==> src/rtl/spi_dac_master_mc.sv <==
// Multi-channel SPI (mode 0) master feeding NUM_CH serial DACs in parallel.
// One shared SCK / active-low CS, one MOSI per lane, MSB first.
// Frame sequence: IDLE -> SHIFT -> HOLD -> GAP -> IDLE.
// Optional feature macro: SPI_DAC_OFFSET_BIN_EN (invert each lane's MSB at latch
// time, turning a two's-complement sample into an offset-binary DAC code).
module spi_dac_master_mc #(
    parameter int NUM_CH  = 2,
    parameter int DATA_W  = 16,
    parameter int CLK_DIV = 2,
    parameter int CS_IDLE = 2
) (
    input  logic                     sys_clk,
    input  logic                     sys_rst_n,
    input  logic [NUM_CH*DATA_W-1:0] i_data,
    input  logic                     i_valid,
    output logic                     o_ready,
    output logic                     o_sck,
    output logic                     o_cs,
    output logic [NUM_CH-1:0]        o_mosi,
    output logic                     o_busy,
    output logic                     o_frame_done
);

    localparam int VEC_W   = NUM_CH * DATA_W;
    localparam int DIV_MAX = (CLK_DIV > CS_IDLE) ? CLK_DIV : CS_IDLE;
    localparam int BIT_W   = $clog2(DATA_W + 1);
    localparam int DIV_W   = $clog2(DIV_MAX + 1);

    localparam logic [DIV_W-1:0] HALF_LAST = DIV_W'(CLK_DIV - 1);
    localparam logic [DIV_W-1:0] GAP_LAST  = DIV_W'(CS_IDLE - 1);
    localparam logic [BIT_W-1:0] BIT_LAST  = BIT_W'(DATA_W - 1);

    typedef enum logic [1:0] {
        ST_IDLE  = 2'd0,
        ST_SHIFT = 2'd1,
        ST_HOLD  = 2'd2,
        ST_GAP   = 2'd3
    } state_t;

    // Word conversion applied once, when the lanes are captured.
    function automatic logic [VEC_W-1:0] latch_words(input logic [VEC_W-1:0] data);
        logic [VEC_W-1:0] w;
        w = data;
`ifdef SPI_DAC_OFFSET_BIN_EN
        for (int n = 0; n < NUM_CH; n++) begin
            w[n*DATA_W + DATA_W - 1] = ~data[n*DATA_W + DATA_W - 1];
        end
`endif
        return w;
    endfunction

    // Collect bit 'pos' of every lane into one MOSI vector.
    function automatic logic [NUM_CH-1:0] lane_bits(input logic [VEC_W-1:0] v, input int pos);
        logic [NUM_CH-1:0] b;
        b = '0;
        for (int n = 0; n < NUM_CH; n++) begin
            b[n] = v[n*DATA_W + pos];
        end
        return b;
    endfunction

    // Shift each lane left by one independently so no bit leaks between lanes.
    function automatic logic [VEC_W-1:0] shift_lanes(input logic [VEC_W-1:0] v);
        logic [VEC_W-1:0] s;
        s = '0;
        for (int n = 0; n < NUM_CH; n++) begin
            s[n*DATA_W +: DATA_W] = {v[n*DATA_W +: DATA_W-1], 1'b0};
        end
        return s;
    endfunction

    state_t              r_state, w_state;
    logic [BIT_W-1:0]    r_bit_cnt, w_bit_cnt;
    logic [DIV_W-1:0]    r_div_cnt, w_div_cnt;
    logic [VEC_W-1:0]    r_shift, w_shift;
    logic                r_sck, w_sck;
    logic                r_cs, w_cs;
    logic [NUM_CH-1:0]   r_mosi, w_mosi;
    logic                r_ready, w_ready;
    logic                r_frame_done, w_frame_done;
    logic                r_busy;
    logic [VEC_W-1:0]    w_latched;

    assign w_latched = latch_words(i_data);

    // Next-state and next-output decode; outputs are computed one cycle ahead
    // so that every port comes straight from a flop.
    always_comb begin
        w_state      = r_state;
        w_bit_cnt    = r_bit_cnt;
        w_div_cnt    = r_div_cnt;
        w_shift      = r_shift;
        w_sck        = r_sck;
        w_cs         = r_cs;
        w_mosi       = r_mosi;
        w_ready      = r_ready;
        w_frame_done = 1'b0;
        case (r_state)
            ST_IDLE: begin
                w_ready = 1'b1;
                w_cs    = 1'b1;
                w_sck   = 1'b0;
                w_mosi  = '0;
                if (i_valid) begin
                    w_state   = ST_SHIFT;
                    w_shift   = w_latched;
                    w_mosi    = lane_bits(w_latched, DATA_W - 1);
                    w_cs      = 1'b0;
                    w_ready   = 1'b0;
                    w_bit_cnt = '0;
                    w_div_cnt = '0;
                end else begin
                    w_state = ST_IDLE;
                end
            end
            ST_SHIFT: begin
                w_cs = 1'b0;
                if (r_div_cnt == HALF_LAST) begin
                    w_div_cnt = '0;
                    if (!r_sck) begin
                        w_sck = 1'b1;
                    end else begin
                        w_sck = 1'b0;
                        if (r_bit_cnt == BIT_LAST) begin
                            // Last bit stays on MOSI through HOLD.
                            w_state   = ST_HOLD;
                            w_bit_cnt = '0;
                        end else begin
                            w_bit_cnt = r_bit_cnt + BIT_W'(1);
                            w_shift   = shift_lanes(r_shift);
                            w_mosi    = lane_bits(r_shift, DATA_W - 2);
                        end
                    end
                end else begin
                    w_div_cnt = r_div_cnt + DIV_W'(1);
                end
            end
            ST_HOLD: begin
                w_cs  = 1'b0;
                w_sck = 1'b0;
                if (r_div_cnt == HALF_LAST) begin
                    w_state      = ST_GAP;
                    w_div_cnt    = '0;
                    w_cs         = 1'b1;
                    w_mosi       = '0;
                    w_frame_done = 1'b1;
                end else begin
                    w_div_cnt = r_div_cnt + DIV_W'(1);
                end
            end
            ST_GAP: begin
                w_cs    = 1'b1;
                w_sck   = 1'b0;
                w_mosi  = '0;
                w_ready = 1'b0;
                if (r_div_cnt == GAP_LAST) begin
                    w_state   = ST_IDLE;
                    w_div_cnt = '0;
                    w_ready   = 1'b1;
                end else begin
                    w_div_cnt = r_div_cnt + DIV_W'(1);
                end
            end
            default: begin
                w_state   = ST_IDLE;
                w_bit_cnt = '0;
                w_div_cnt = '0;
                w_shift   = '0;
                w_sck     = 1'b0;
                w_cs      = 1'b1;
                w_mosi    = '0;
                w_ready   = 1'b1;
            end
        endcase
    end

    // State, counters, shift registers and output flops; reset aborts any frame.
    always_ff @(posedge sys_clk or negedge sys_rst_n) begin
        if (!sys_rst_n) begin
            r_state      <= ST_IDLE;
            r_bit_cnt    <= '0;
            r_div_cnt    <= '0;
            r_shift      <= '0;
            r_sck        <= 1'b0;
            r_cs         <= 1'b1;
            r_mosi       <= '0;
            r_ready      <= 1'b1;
            r_busy       <= 1'b0;
            r_frame_done <= 1'b0;
        end else begin
            r_state      <= w_state;
            r_bit_cnt    <= w_bit_cnt;
            r_div_cnt    <= w_div_cnt;
            r_shift      <= w_shift;
            r_sck        <= w_sck;
            r_cs         <= w_cs;
            r_mosi       <= w_mosi;
            r_ready      <= w_ready;
            r_busy       <= ~w_ready;
            r_frame_done <= w_frame_done;
        end
    end

    assign o_ready      = r_ready;
    assign o_busy       = r_busy;
    assign o_sck        = r_sck;
    assign o_cs         = r_cs;
    assign o_mosi       = r_mosi;
    assign o_frame_done = r_frame_done;

endmodule

==> config.mk <==
export PLATFORM = asap7
export DESIGN_NAME = spi_dac_master_mc
export DESIGN_NICKNAME = d
export VERILOG_FILES = /design/src/rtl/spi_dac_master_mc.sv
export SDC_FILE = /design/constraint.sdc
export NUM_CORES = 1
export LEC_CHECK = 0
export BUFFER_PORTS_ARGS = -buffer_cell BUFx2_ASAP7_75t_R
export CORE_MARGIN = 0.5
export CORE_UTILIZATION = 45
export CORNER = BC
export DETAILED_ROUTE_END_ITERATION = 10
export GPL_ROUTABILITY_DRIVEN = 0
export GPL_TIMING_DRIVEN = 0
export PLACE_DENSITY = 0.74
export SLEW_MARGIN = 30
export SYNTH_ARGS = -nofsm -noshare
export SYNTH_HDL_FRONTEND = slang
export SYNTH_SLANG_ARGS = --single-unit
==> constraint.sdc <==
# times in ps, capacitances in fF
create_clock -name sys_clk -period 220 [get_ports sys_clk]
set_clock_uncertainty 10 [all_clocks]
set_input_delay 44 -clock sys_clk [delete_from_list [all_inputs] [get_ports sys_clk]]
set_output_delay 44 -clock sys_clk [all_outputs]
set_load 0.5 [all_outputs]
## Word level (Yosys, flattened, before mapping)

Cells that the tools add are included.

- Register bits: 47
- Input bits: 35
- Output and inout bits: 7
- Word-level logic and storage cells: 66

- Add/subtract/negate cells: 2
- Eq/ne operators: 12
- Muxes and demuxes: 33
- Bitwise gates (word level): 1
- Reductions and logical operators: 8

Operators by type and width:

| operator | count |
|---|---|
| two-way mux 31 bit | 4 |
| one-hot mux 31 bit (2 select lines) | 1 |
| two-way mux 2 bit | 11 |
| two-way mux 5 bit | 4 |
| one-hot mux 2 bit (4 select lines) | 2 |
| != test 2 bit (second input constant) | 7 |
| one-hot mux 5 bit (2 select lines) | 1 |
| AND reduction 5 bit | 2 |
| AND reduction 4 bit | 2 |
| two-way mux 1 bit | 6 |
| OR reduction 3 bit | 2 |
| adder 5 x 1 -> 5 bit (second input constant) | 1 |
| == test 5 x 4 -> 1 bit (second input constant) | 1 |
| == test 2 x 1 -> 1 bit (second input constant) | 2 |
| == test 2 bit (second input constant) | 2 |
| one-hot mux 1 bit (2 select lines) | 2 |
| one-hot mux 1 bit (4 select lines) | 1 |
| one-hot mux 2 bit (2 select lines) | 1 |
| adder 2 x 1 -> 2 bit (second input constant) | 1 |
| zero test 2 bit | 1 |
| nonzero test 2 bit | 1 |
| inverter 1 bit | 1 |

## Logic depth before layout (Yosys ltp)

Gate-level depths: netlist of run 1.

- Depth in word-level cells: 5
- Gate-level depth with buffers: 7
- Mapped depth without buffers: 4

## Worst setup path before layout of run 1

No wires, ideal clock.

- Path type: register to register
- Start point: reg r_bit_cnt[0]
- End point: reg r_shift[30]
- Arrival: 180.8 ps
- Required time: 194.6 ps
- Setup slack: 13.8 ps
- Cell stages (with the launch flop): 6
- Buffers on the path: 1
- Period minus slack after synthesis: 206.2 ps
- Cell sequence: DFFASRHQNx1 OR4x1 OR4x1 BUFx2 OA211x2 AOI22x1

- Word-level cells in the longest chain between the ends: 3

Ends and longest elaborated chain:

| item | RTL line | source |
|---|---|---|
| start: declaration | 73 | `logic [BIT_W-1:0] r_bit_cnt, w_bit_cnt;` |
| start signal: assignment | 192 | `r_bit_cnt <= w_bit_cnt;` |
| == test 5 x 4 -> 1 bit | 124 | `if (r_bit_cnt == BIT_LAST) begin` |
| != test 2 bit (no line) | - |  |
| AND reduction 5 bit (no line) | - |  |
| end signal: assignment | 194 | `r_shift <= w_shift;` |
| end: declaration | 75 | `logic [VEC_W-1:0] r_shift, w_shift;` |

No other way between the ends.
A chain may end at the register's enable or synchronous reset.

## Worst setup path in the final report of run 1

- Start point: reg r_bit_cnt[2]
- End point: reg r_shift[3]

The elaborated chain is that of the path after synthesis.

==> impl_results.md, run 1 <==
- Peak VDD IR: 9.187 mV
- Per-cell routed wire length: 1.777 um
- Largest family of logic cells by synthesized area: compound AO/OA/AOI/OAI gates
- Sequential Area: 17.44 um^2
- Flop pwr share: 34.1%
- Slew headroom: 48.14%
- Core Area: 81.31 um^2
- Setup CP Type: flip-flop to flip-flop
- Vias in the first global route: 2749
- Adder-Cell Fraction of Synth Area: 0%
- Root buf cell: BUFx2
- Crit path arrival time: 234 ps
- Antenna diodes: 0
- Post-synthesis compound-gate area fraction: 28.24%
- Max-cap viol count: 0
- Sequential fraction of the synthesis area: 45.95%
- DR iter-0 viols: 49
- Post-route DRC: 0
- Fin crit share: 98.28%
- Multi-input logic area: 16.32 um^2
- HPWL after DPL: 537.8 um
- Layout overhead on the synthesized area: 21.47%
- Switch share: 38.18%
- Final min period: 216.2 ps
- Pre-Repair DR Iteration Count: 4
- Comb power frac: 55.0%
- Gate Count Post-Synth: 266
- Crit end category: flip-flop
- Final Hold Vio Count: 0
- Worst-path clk slew: 30 ps
- Hold/Removal Path Class: input pin to flip-flop
- Synthesized flop and latch total: 46
- Leading cell type in the layout, fill and taps excluded: BUFx2
- Placed instance count: 418
- CP max FO: 10
- Die Y: 10.18 um
- Nature of the critical path startpoint: flip-flop
- IO buf count: 41
- Nets: 398
- M4 wire len: 77 um
- Initial Util: 46.67%
- Row cnt: 33
- # clock sinks: 46
- Via count: 3023
- Worst Tran Pin Value: 166.0 ps
- Clock buffer depth: 2
- Synth Cell Area: 37.95 um^2
- Switch Pwr: 0.0006558 W
- Pwr Density: 37250 mW/mm^2
- RSZ-0062 raised after global routing: no
- Vias per Instance: 7.030
- Fillcell total: 435
- Die X: 10.18 um
- Simple-gate share of the synthesized area: 13.87%
- Final setup viols: 0
- I/O pins: 42
- Area after DPL: 44.83 um^2
- GR Overflow Total: 0
- CTS tree: done
- First-pass GRT wire length: 1228 um
- WL M2: 287 um
- Synth cell types: 29
- Skew-Pair Late Insertion Delay: 41 ps
- Fin. max-slew vios: 0
- Num CTS Buffers: 5
- Total GRT Usage: 9.438%
- Status: complete, no violations
- M3 Routed Length: 384 um
- Fin area: 46.10 um^2
- Post-Syn Area per Cell: 0.1427 um^2
- Final cell count without fillers: 430
- Leakage: 23.59 nW
- DRT Wirelength: 764 um
- Share of post-route cells with drive strength above 1: 32.42%
- Clock Power Share: 10.9%
- Synthesis Warnings: 1
- Commonest non-fill, non-tap cells in the layout: 60 x BUFx2, 51 x INVx1, 46 x DFFASRHQNx1, 46 x TIEHIx1
- FMAX: 4625 MHz
- Largest net degree at the start of global routing: 47
- Xor and xnor area share after synthesis: 0.8452%
- H-Tree Depth: 2
- P_int: 0.001062 W
- Worst endpoint required time: 237 ps
- Die ar.: 103.7 um^2
- Final ANT Viol Nets: 0
## logic make-up (layout without fill, tap and decap cells)
group	count (synthesis)	count (layout)
flops	46	46
buf+inv	74	127
simple gates	56	56
other cells	1	46
compound gates	87	87
xor+xnor	2	2
## flip-flops by register name, indices dropped and copies added (netlist names)
register / cells
o_busy: 1
o_cs: 1
o_frame_done: 1
o_mosi: 2
o_ready: 1
o_sck: 1
r_bit_cnt: 5
r_div_cnt: 2
r_shift: 30
r_state: 2
## timing repair
action                                  CTS  global route
endpoints found under the setup margin   21            21
setup buffers                             3             1
hold buffers                              0             0
resized for setup                         0             4
## layout make-up
cell class | count | share of cell area (%)
sequential | 46 | 37.82
multi-input combinational | 145 | 35.39
timing repair buffer | 45 | 7.242
inverter | 51 | 4.839
tie | 46 | 4.364
buffer | 23 | 4.333
tap | 66 | 4.175
clock buffer | 8 | 1.834
## synthesized netlist by cell type (all sizes together)
cell / instances / area share (%)
NOR3: 2 / 0.85
OR2: 1 / 0.23
XOR2: 1 / 0.42
XNOR2: 1 / 0.42
NOR2: 2 / 0.46
AO32: 7 / 2.2
AO221: 2 / 0.77
OAI21: 6 / 1.8
OA211: 32 / 9.8
AND4: 1 / 0.27
OA21: 1 / 0.27
AND2: 5 / 1.2
OR4: 5 / 1.3
AO21: 9 / 2.1
DFFASRHQN: 46 / 46
NAND3: 1 / 0.42
TIEHI: 1 / 0.12
AOI22: 26 / 10
OR5: 1 / 0.31
OR3: 32 / 7.4
INV: 51 / 5.9
AND5: 1 / 0.31
AO22: 2 / 0.69
BUF: 23 / 5.1
NAND2: 5 / 1.2
AOI21: 2 / 0.61
## metrics by stage
stage                     TNS (ps)  hold slack [ps]  utilization, %  total power (W)  setup WS (ps)
final                            0            5.318           56.70         0.001718          3.782
after global routing             0            2.323           56.70         0.001771          1.219
after CTS                        0            4.427           56.50         0.001708         0.1703
after detailed placement    -13.82            27.88           55.14         0.001508         -2.177
after global placement    -0.02429            27.31           55.14         0.001496       -0.02429
after floorplan                  0            8.208               -         0.001385          13.82
## routing by layer
metal  vias up  part of all wire [%]  track usage [%]
M4          25                    10            2.060
M7           -                     0                0
M1        1088                     -                -
M5           0                   1.7            1.843
M6           0                     0                0
M3         199                    50            19.20
M2        1711                    38            23.01
## power by group through the flow
stage,clock network (W),logic [W],registers [W]
after CTS,0.000190,0.000929,0.000588
after floorplan,0,0.000788,0.000598
after detailed placement,0,0.000895,0.000613
final,0.000188,0.000944,0.000586
after global routing,0.000198,0.000980,0.000592
after global placement,0,0.000886,0.000609
## final timing paths
path	startpoint	endpoint	slack (ps)	cells after the start
worst max-delay path	r_bit_cnt[2]$_DFFE_PN0P_	r_shift[3]$_DFFE_PN0P_	4	6
worst min-delay path	i_data[0]	r_shift[0]$_DFFE_PN0P_	5	2
worst max register to register	r_bit_cnt[2]$_DFFE_PN0P_	r_shift[3]$_DFFE_PN0P_	4	6
worst min register to register	r_shift[10]$_DFFE_PN0P_	r_shift[10]$_DFFE_PN0P_	28	1
max in group asynchronous	sys_rst_n	o_cs$_DFF_PN1_	116	1
min in group asynchronous	sys_rst_n	r_shift[22]$_DFFE_PN0P_	12	1
## critical path: stages, from the launching register on
cell and delay [ps]:
DFFASRHQNx1 46, BUFx6f 17, OR4x1 28, OR4x1 36, BUFx3 22, OA211x2 29, AOI22x1 11
Power figures use the tool's default switching activity.
==> run 2, diff against run 1 <==
==> constraint.sdc (replaced) <==
# times in ps, capacitances in fF
create_clock -name sys_clk -period 220 [get_ports sys_clk]
set_clock_uncertainty 10 [all_clocks]
set_input_delay 33 -clock sys_clk [delete_from_list [all_inputs] [get_ports sys_clk]]
set_output_delay 33 -clock sys_clk [all_outputs]
set_load 0.5 [all_outputs]
==> impl_results.md, run 2 (same netlist as run 1, synthesis figures left out) <==
- Leading cell type in the layout, fill and taps excluded: BUFx2
- Vias per Instance: 7.023 (-0.10%)
- Die ar.: 103.7 um^2 (unchanged)
- Crit path arrival time: 233 ps (about the same)
- Final cell count without fillers: 433 (+0.70%)
- Fin. max-slew vios: 0 (unchanged)
- HPWL after DPL: 537.8 um (unchanged)
- Row cnt: 33 (unchanged)
- Flop-to-flop setup slack: 4 ps (about the same)
- Post-route DRC: 0 (unchanged)
- First-pass GRT wire length: 1231 um (+0.24%)
- Largest net degree at the start of global routing: 47 (unchanged)
- Core Area: 81.31 um^2 (unchanged)
- Pwr Density: 37110 mW/mm^2 (-0.38%)
- Layout overhead on the synthesized area: 22.05%
- Hold WS: 5.601 ps (+0.2830 ps)
- FMAX: 4628 MHz (about the same)
- Sequential Area: 17.44 um^2 (unchanged)
- Skew-Pair Late Insertion Delay: 41 ps (about the same)
- Largest regs: r_shift x30, r_bit_cnt x5
- Hold/Removal Path Class: input pin to flip-flop
- Slew headroom: 50.99% (+2.9 points)
- DR iter-0 viols: 46 (-6.1%)
- Final min period: 216.1 ps (-0.1520 ps)
- Die Y: 10.18 um (unchanged)
- Beginning of the critical path: r_bit_cnt[2]$_DFFE_PN0P_
- Worst Tran Pin Value: 156.8 ps (-9.120 ps)
- Leakage: 23.72 nW (+0.55%)
- Nets: 401 (+0.75%)
- Fillcell total: 435 (unchanged)
- Final ANT Viol Nets: 0 (unchanged)
- WL M2: 295 um (+2.8%)
- Fin crit share: 98.21% (about the same)
- Final setup viols: 0 (unchanged)
- Max-cap viol count: 0 (unchanged)
- Multi-input logic area: 16.32 um^2 (unchanged)
- CP max FO: 10 (unchanged)
- Setup CP Type: flip-flop to flip-flop
- Total GRT Usage: 9.452% (+0.014 points)
- Commonest non-fill, non-tap cells in the layout: 63 x BUFx2, 51 x INVx1, 46 x DFFASRHQNx1, 46 x TIEHIx1
- Die X: 10.18 um (unchanged)
- GR Overflow Total: 0 (unchanged)
- Top reg by flops: r_shift
- Clock buffer depth: 2 (unchanged)
- Final Hold Vio Count: 0 (unchanged)
- H-Tree Depth: 2 (unchanged)
- Num CTS Buffers: 5 (unchanged)
- Nature of the critical path startpoint: flip-flop
- I/O pins: 42 (unchanged)
- IO buf count: 41 (unchanged)
- Max reg flops: 30 (unchanged)
- Peak VDD IR: 9.171 mV (-0.18%)
- # clock sinks: 46 (unchanged)
- Antenna diodes: 0 (unchanged)
- Hold Path Origin: i_data[16]
- Core Util, Final: 56.97% (+0.27 points)
- M4 wire len: 69 um (-10%)
- Crit end category: flip-flop
- Worst endpoint required time: 237 ps (about the same)
- Critical R2R Launch: r_bit_cnt[2]$_DFFE_PN0P_
- Status: complete, no violations
- Share of post-route cells with drive strength above 1: 32.97% (+0.55 points)
- DRT Wirelength: 771 um (+0.92%)
- Initial Util: 46.67% (unchanged)
- Pre-Repair DR Iteration Count: 3 (-1)
- Vias in the first global route: 2764 (+0.55%)
- Placed instance count: 418 (unchanged)
- Worst-path clk slew: 30 ps (about the same)
- M3 Routed Length: 391 um (+1.8%)
- RSZ-0062 raised after global routing: no
- Per-cell routed wire length: 1.781 um (+0.22%)
- CTS tree: done
- Root buf cell: BUFx2
- Via count: 3041 (+0.60%)
[run 2: layout make-up]
class,count,share of cell area (%)
flip-flops and latches,46,37.65
multi-input cells,145,35.22
repair buffers,48,7.680
inverters,51,4.816
tie cells,46,4.344
plain buffers,23,4.312
well taps,66,4.155
clock buffers,8,1.826
[run 2: worst max-delay path, cell delays in order, from the launching register on]
cell         delay (ps)
DFFASRHQNx1          46
BUFx6f               17
OR4x1                28
OR4x1                36
BUFx3                22
OA211x2              29
AOI22x1              11
[run 2: power breakdown]
part | leakage, nW | internal, W | switching (W)
clock | 0.641 | 0.0000879 | 0.000100
combinational | 17.6 | 0.000482 | 0.000464
sequential | 5.51 | 0.000493 | 0.0000925
total | 23.7 | 0.00106 | 0.000657
[run 2: stage by stage]
step | worst slack (ps) | cell area (um^2) | TNS, ps | total power, W
after detailed placement | -2.177 | 44.83 | -13.82 | 0.001508
final | 3.934 | 46.32 | 0 | 0.001719
after CTS | 0.1703 | 46.16 | 0 | 0.001709
after floorplan | 13.82 | 39.92 | 0 | 0.001385
after global placement | -0.02429 | 44.83 | -0.02429 | 0.001496
after global routing | 1.348 | 46.32 | 0 | 0.001772
[run 2: worst paths after layout]
| kind | end | depth (start not counted) |
|---|---|---|
| worst max-delay path | r_shift[3]$_DFFE_PN0P_ | 6 |
| worst min-delay path | r_shift[16]$_DFFE_PN0P_ | 3 |
| worst max register to register | r_shift[3]$_DFFE_PN0P_ | 6 |
| worst min register to register | r_shift[10]$_DFFE_PN0P_ | 1 |
| max in group asynchronous | o_cs$_DFF_PN1_ | 1 |
| min in group asynchronous | r_shift[22]$_DFFE_PN0P_ | 1 |
[run 2: repair_timing]
item                                   in CTS  in global routing
resized for setup                           0                  4
endpoints found under the hold margin       3                  0
setup endpoints to repair                  21                 21
hold buffers                                3                  0
setup buffers                               3                  1
[run 2: per-layer routing]
layer	share of wire [%]	up-vias	global-route usage, %
M2	38	1727	22.90
M5	1.7	0	1.843
M4	8.9	30	1.979
M7	0	-	0
M1	-	1094	-
M6	0	0	0
M3	51	190	19.41
==> run 3, diff against run 2 <==
Settings changed: PLACE_DENSITY 0.74 to 0.76.
Clock period 220 ps to 180 ps, I/O delays scaled along.
==> impl_results.md, run 3 (same netlist as run 1, synthesis figures left out) <==
- Status: finished, violations left
- Violated checks: hold timing, setup timing
- R2R cell count: 5 (-1)
- Pre-Repair DR Iteration Count: 4 (+1)
- Final ANT Viol Nets: 0 (unchanged)
- Worst-path clk slew: 29 ps (about the same)
- Slew headroom: 40.26% (-11 points)
- Cells along the critical path: OR4x1, OR4x2, BUFx3, OA211x2, AOI22x1
- IO buf count: 41 (unchanged)
- CTS tree: done
- Skew-Pair Late Insertion Delay: 41 ps (about the same)
- Worst Tran Pin Value: 191.2 ps (+34.35 ps)
- H-Tree Depth: 2 (unchanged)
- DRT Wirelength: 817 um (+6.0%)
- Via count: 3194 (+5.0%)
- WL M2: 283 um (-4.1%)
- Hold/Removal Path Class: input pin to asynchronous set/reset pin
- Die ar.: 103.7 um^2 (unchanged)
- Initial Util: 46.67% (unchanged)
- Hold WS: -7.510 ps (-13.11 ps)
- Share of post-route cells with drive strength above 1: 38.89% (+5.9 points)
- FMAX: 4682 MHz (+1.2%)
- Layout overhead on the synthesized area: 31.39%
- I/O pins: 42 (unchanged)
- M4 wire len: 104 um (+51%)
- Final min period: 213.6 ps (-2.488 ps)
- CP max FO: 5 (-5)
- GR Overflow Total: 0 (unchanged)
- Pwr Density: 44960 mW/mm^2 (+21%)
- Vias in the first global route: 2862 (+3.5%)
- Max reg flops: 30 (unchanged)
- Leading cell type in the layout, fill and taps excluded: BUFx2
- Post-route DRC: 0 (unchanged)
- Root buf cell: BUFx2
- Fin. max-slew vios: 0 (unchanged)
- # clock sinks: 46 (unchanged)
- Die X: 10.18 um (unchanged)
- Leakage: 28.04 nW (+18%)
- Setup CP Type: flip-flop to flip-flop
- Final cell count without fillers: 462 (+6.7%)
- Peak VDD IR: 11.86 mV (+29%)
- Final setup viols: 38 (+38)
- Num CTS Buffers: 5 (unchanged)
- DR iter-0 viols: 88 (+91%)
- Crit-path max cell delay: 57 ps (+10 ps)
- Final Hold Vio Count: 8 (+8)
- Clock buffer depth: 2 (unchanged)
- Worst endpoint required time: 197 ps (-40 ps)
- Die Y: 10.18 um (unchanged)
- Antenna diodes: 0 (unchanged)
- Nature of the critical path startpoint: flip-flop
- Top reg by flops: r_shift
- Fin crit share: 118.7% (+20 points)
- Core Area: 81.31 um^2 (unchanged)
- M3 Routed Length: 409 um (+4.6%)
- Crit end category: flip-flop
- Vias per Instance: 6.913 (-1.6%)
- HPWL after DPL: 528.2 um (-1.8%)
- Commonest non-fill, non-tap cells in the layout: 70 x BUFx2, 49 x INVx1, 46 x DFFASRHQNx1, 46 x TIEHIx1, 32 x OA211x2
- Largest net degree at the start of global routing: 47 (unchanged)
- Total GRT Usage: 9.955% (+0.50 points)
- Placed instance count: 418 (unchanged)
- First-pass GRT wire length: 1306 um (+6.1%)
- Row cnt: 33 (unchanged)
- Per-cell routed wire length: 1.768 um (-0.69%)
- Nets: 431 (+7.5%)
- Largest regs: r_shift x30, r_bit_cnt x5
- Max-cap viol count: 0 (unchanged)
- Fillcell total: 443 (+1.8%)
- Slowest CP cell: DFFASRHQNx1
- PnR worst setup slack: -33.58 ps (-37.51 ps)
- Crit path arrival time: 231 ps (-3 ps)
- Setup TNS: -973.1 ps (-973.1 ps)
- RSZ-0062 raised after global routing: yes
-- run 3: changes by cell type in the layout (fill, tap and decap cells not counted), sizes merged --
cell / before / now
BUF: 79 / 108
-- run 3: where the power goes --
group          switching [W]  internal, W
logic               0.000609     0.000746
registers           0.000116     0.000603
clock network       0.000117    0.0000519
total               0.000841      0.00140
-- run 3: layout make-up --
| class | instances | area (um^2) | share of cell area, % |
|---|---|---|---|
| Sequential cell | 46 | 17.44 | 34.97 |
| Inverter | 51 | 2.260 | 4.532 |
| Tap cell | 66 | 1.925 | 3.860 |
| Tie cell | 46 | 2.012 | 4.035 |
| Clock buffer | 7 | 0.5103 | 1.023 |
| Multi-Input combinational cell | 145 | 16.46 | 33.01 |
| Timing Repair Buffer | 79 | 6.663 | 13.36 |
| Buffer | 22 | 2.595 | 5.205 |
-- run 3: repair_timing --
action / CTS / global route
setup endpoints to repair: 37 / 41
gates resized for setup: 21 / 6
pin swaps: 7 / 4
gates cloned: 3 / 0
setup buffers: 18 / 6
hold buffers: 4 / 8
hold endpoints to repair: 3 / 8
-- run 3: critical path: cells and delay by family (launching register included) --
family / cells / cell delay [ps]
DFF: 1 / 57
AOI/OAI and AO/OA: 2 / 38
and+or+nand+nor: 2 / 74
buffers and inverters: 1 / 19
-- run 3: metrics by stage --
step	hold slack, ps	power [W]	utilization (%)	area (um^2)	worst slack, ps
after detailed placement	27.70	0.001871	55.51	45.14	-32.41
after CTS	0.9265	0.002203	59.82	48.64	-28.92
after floorplan	-8.792	0.001726	-	40.23	-20.75
final	-7.510	0.002242	61.32	49.86	-33.58
after global placement	27.30	0.001859	55.51	45.14	-31.59
after global routing	-0.5327	0.002311	61.32	49.86	-35.65
-- run 3: path summary, 6_finish.rpt --
path | start | endpoint | slack, ps
worst max-delay path | r_bit_cnt[1]$_DFFE_PN0P_ | r_shift[5]$_DFFE_PN0P_ | -34
worst min-delay path | sys_rst_n | r_shift[22]$_DFFE_PN0P_ | -8
worst max register to register | r_bit_cnt[1]$_DFFE_PN0P_ | r_shift[5]$_DFFE_PN0P_ | -34
worst min register to register | r_shift[22]$_DFFE_PN0P_ | r_shift[22]$_DFFE_PN0P_ | 27
max in group asynchronous | sys_rst_n | o_ready$_DFF_PN1_ | 81
min in group sys_clk | i_data[31] | o_mosi[1]$_DFFE_PN0P_ | 2
-- run 3: routing by layer --
layer / global-route usage, % / part of all wire [%]
M2: 24.28 / 35
M5: 2.639 / 2.4
M4: 2.221 / 13
M7: 0 / 0
M3: 19.69 / 50
M6: 0 / 0
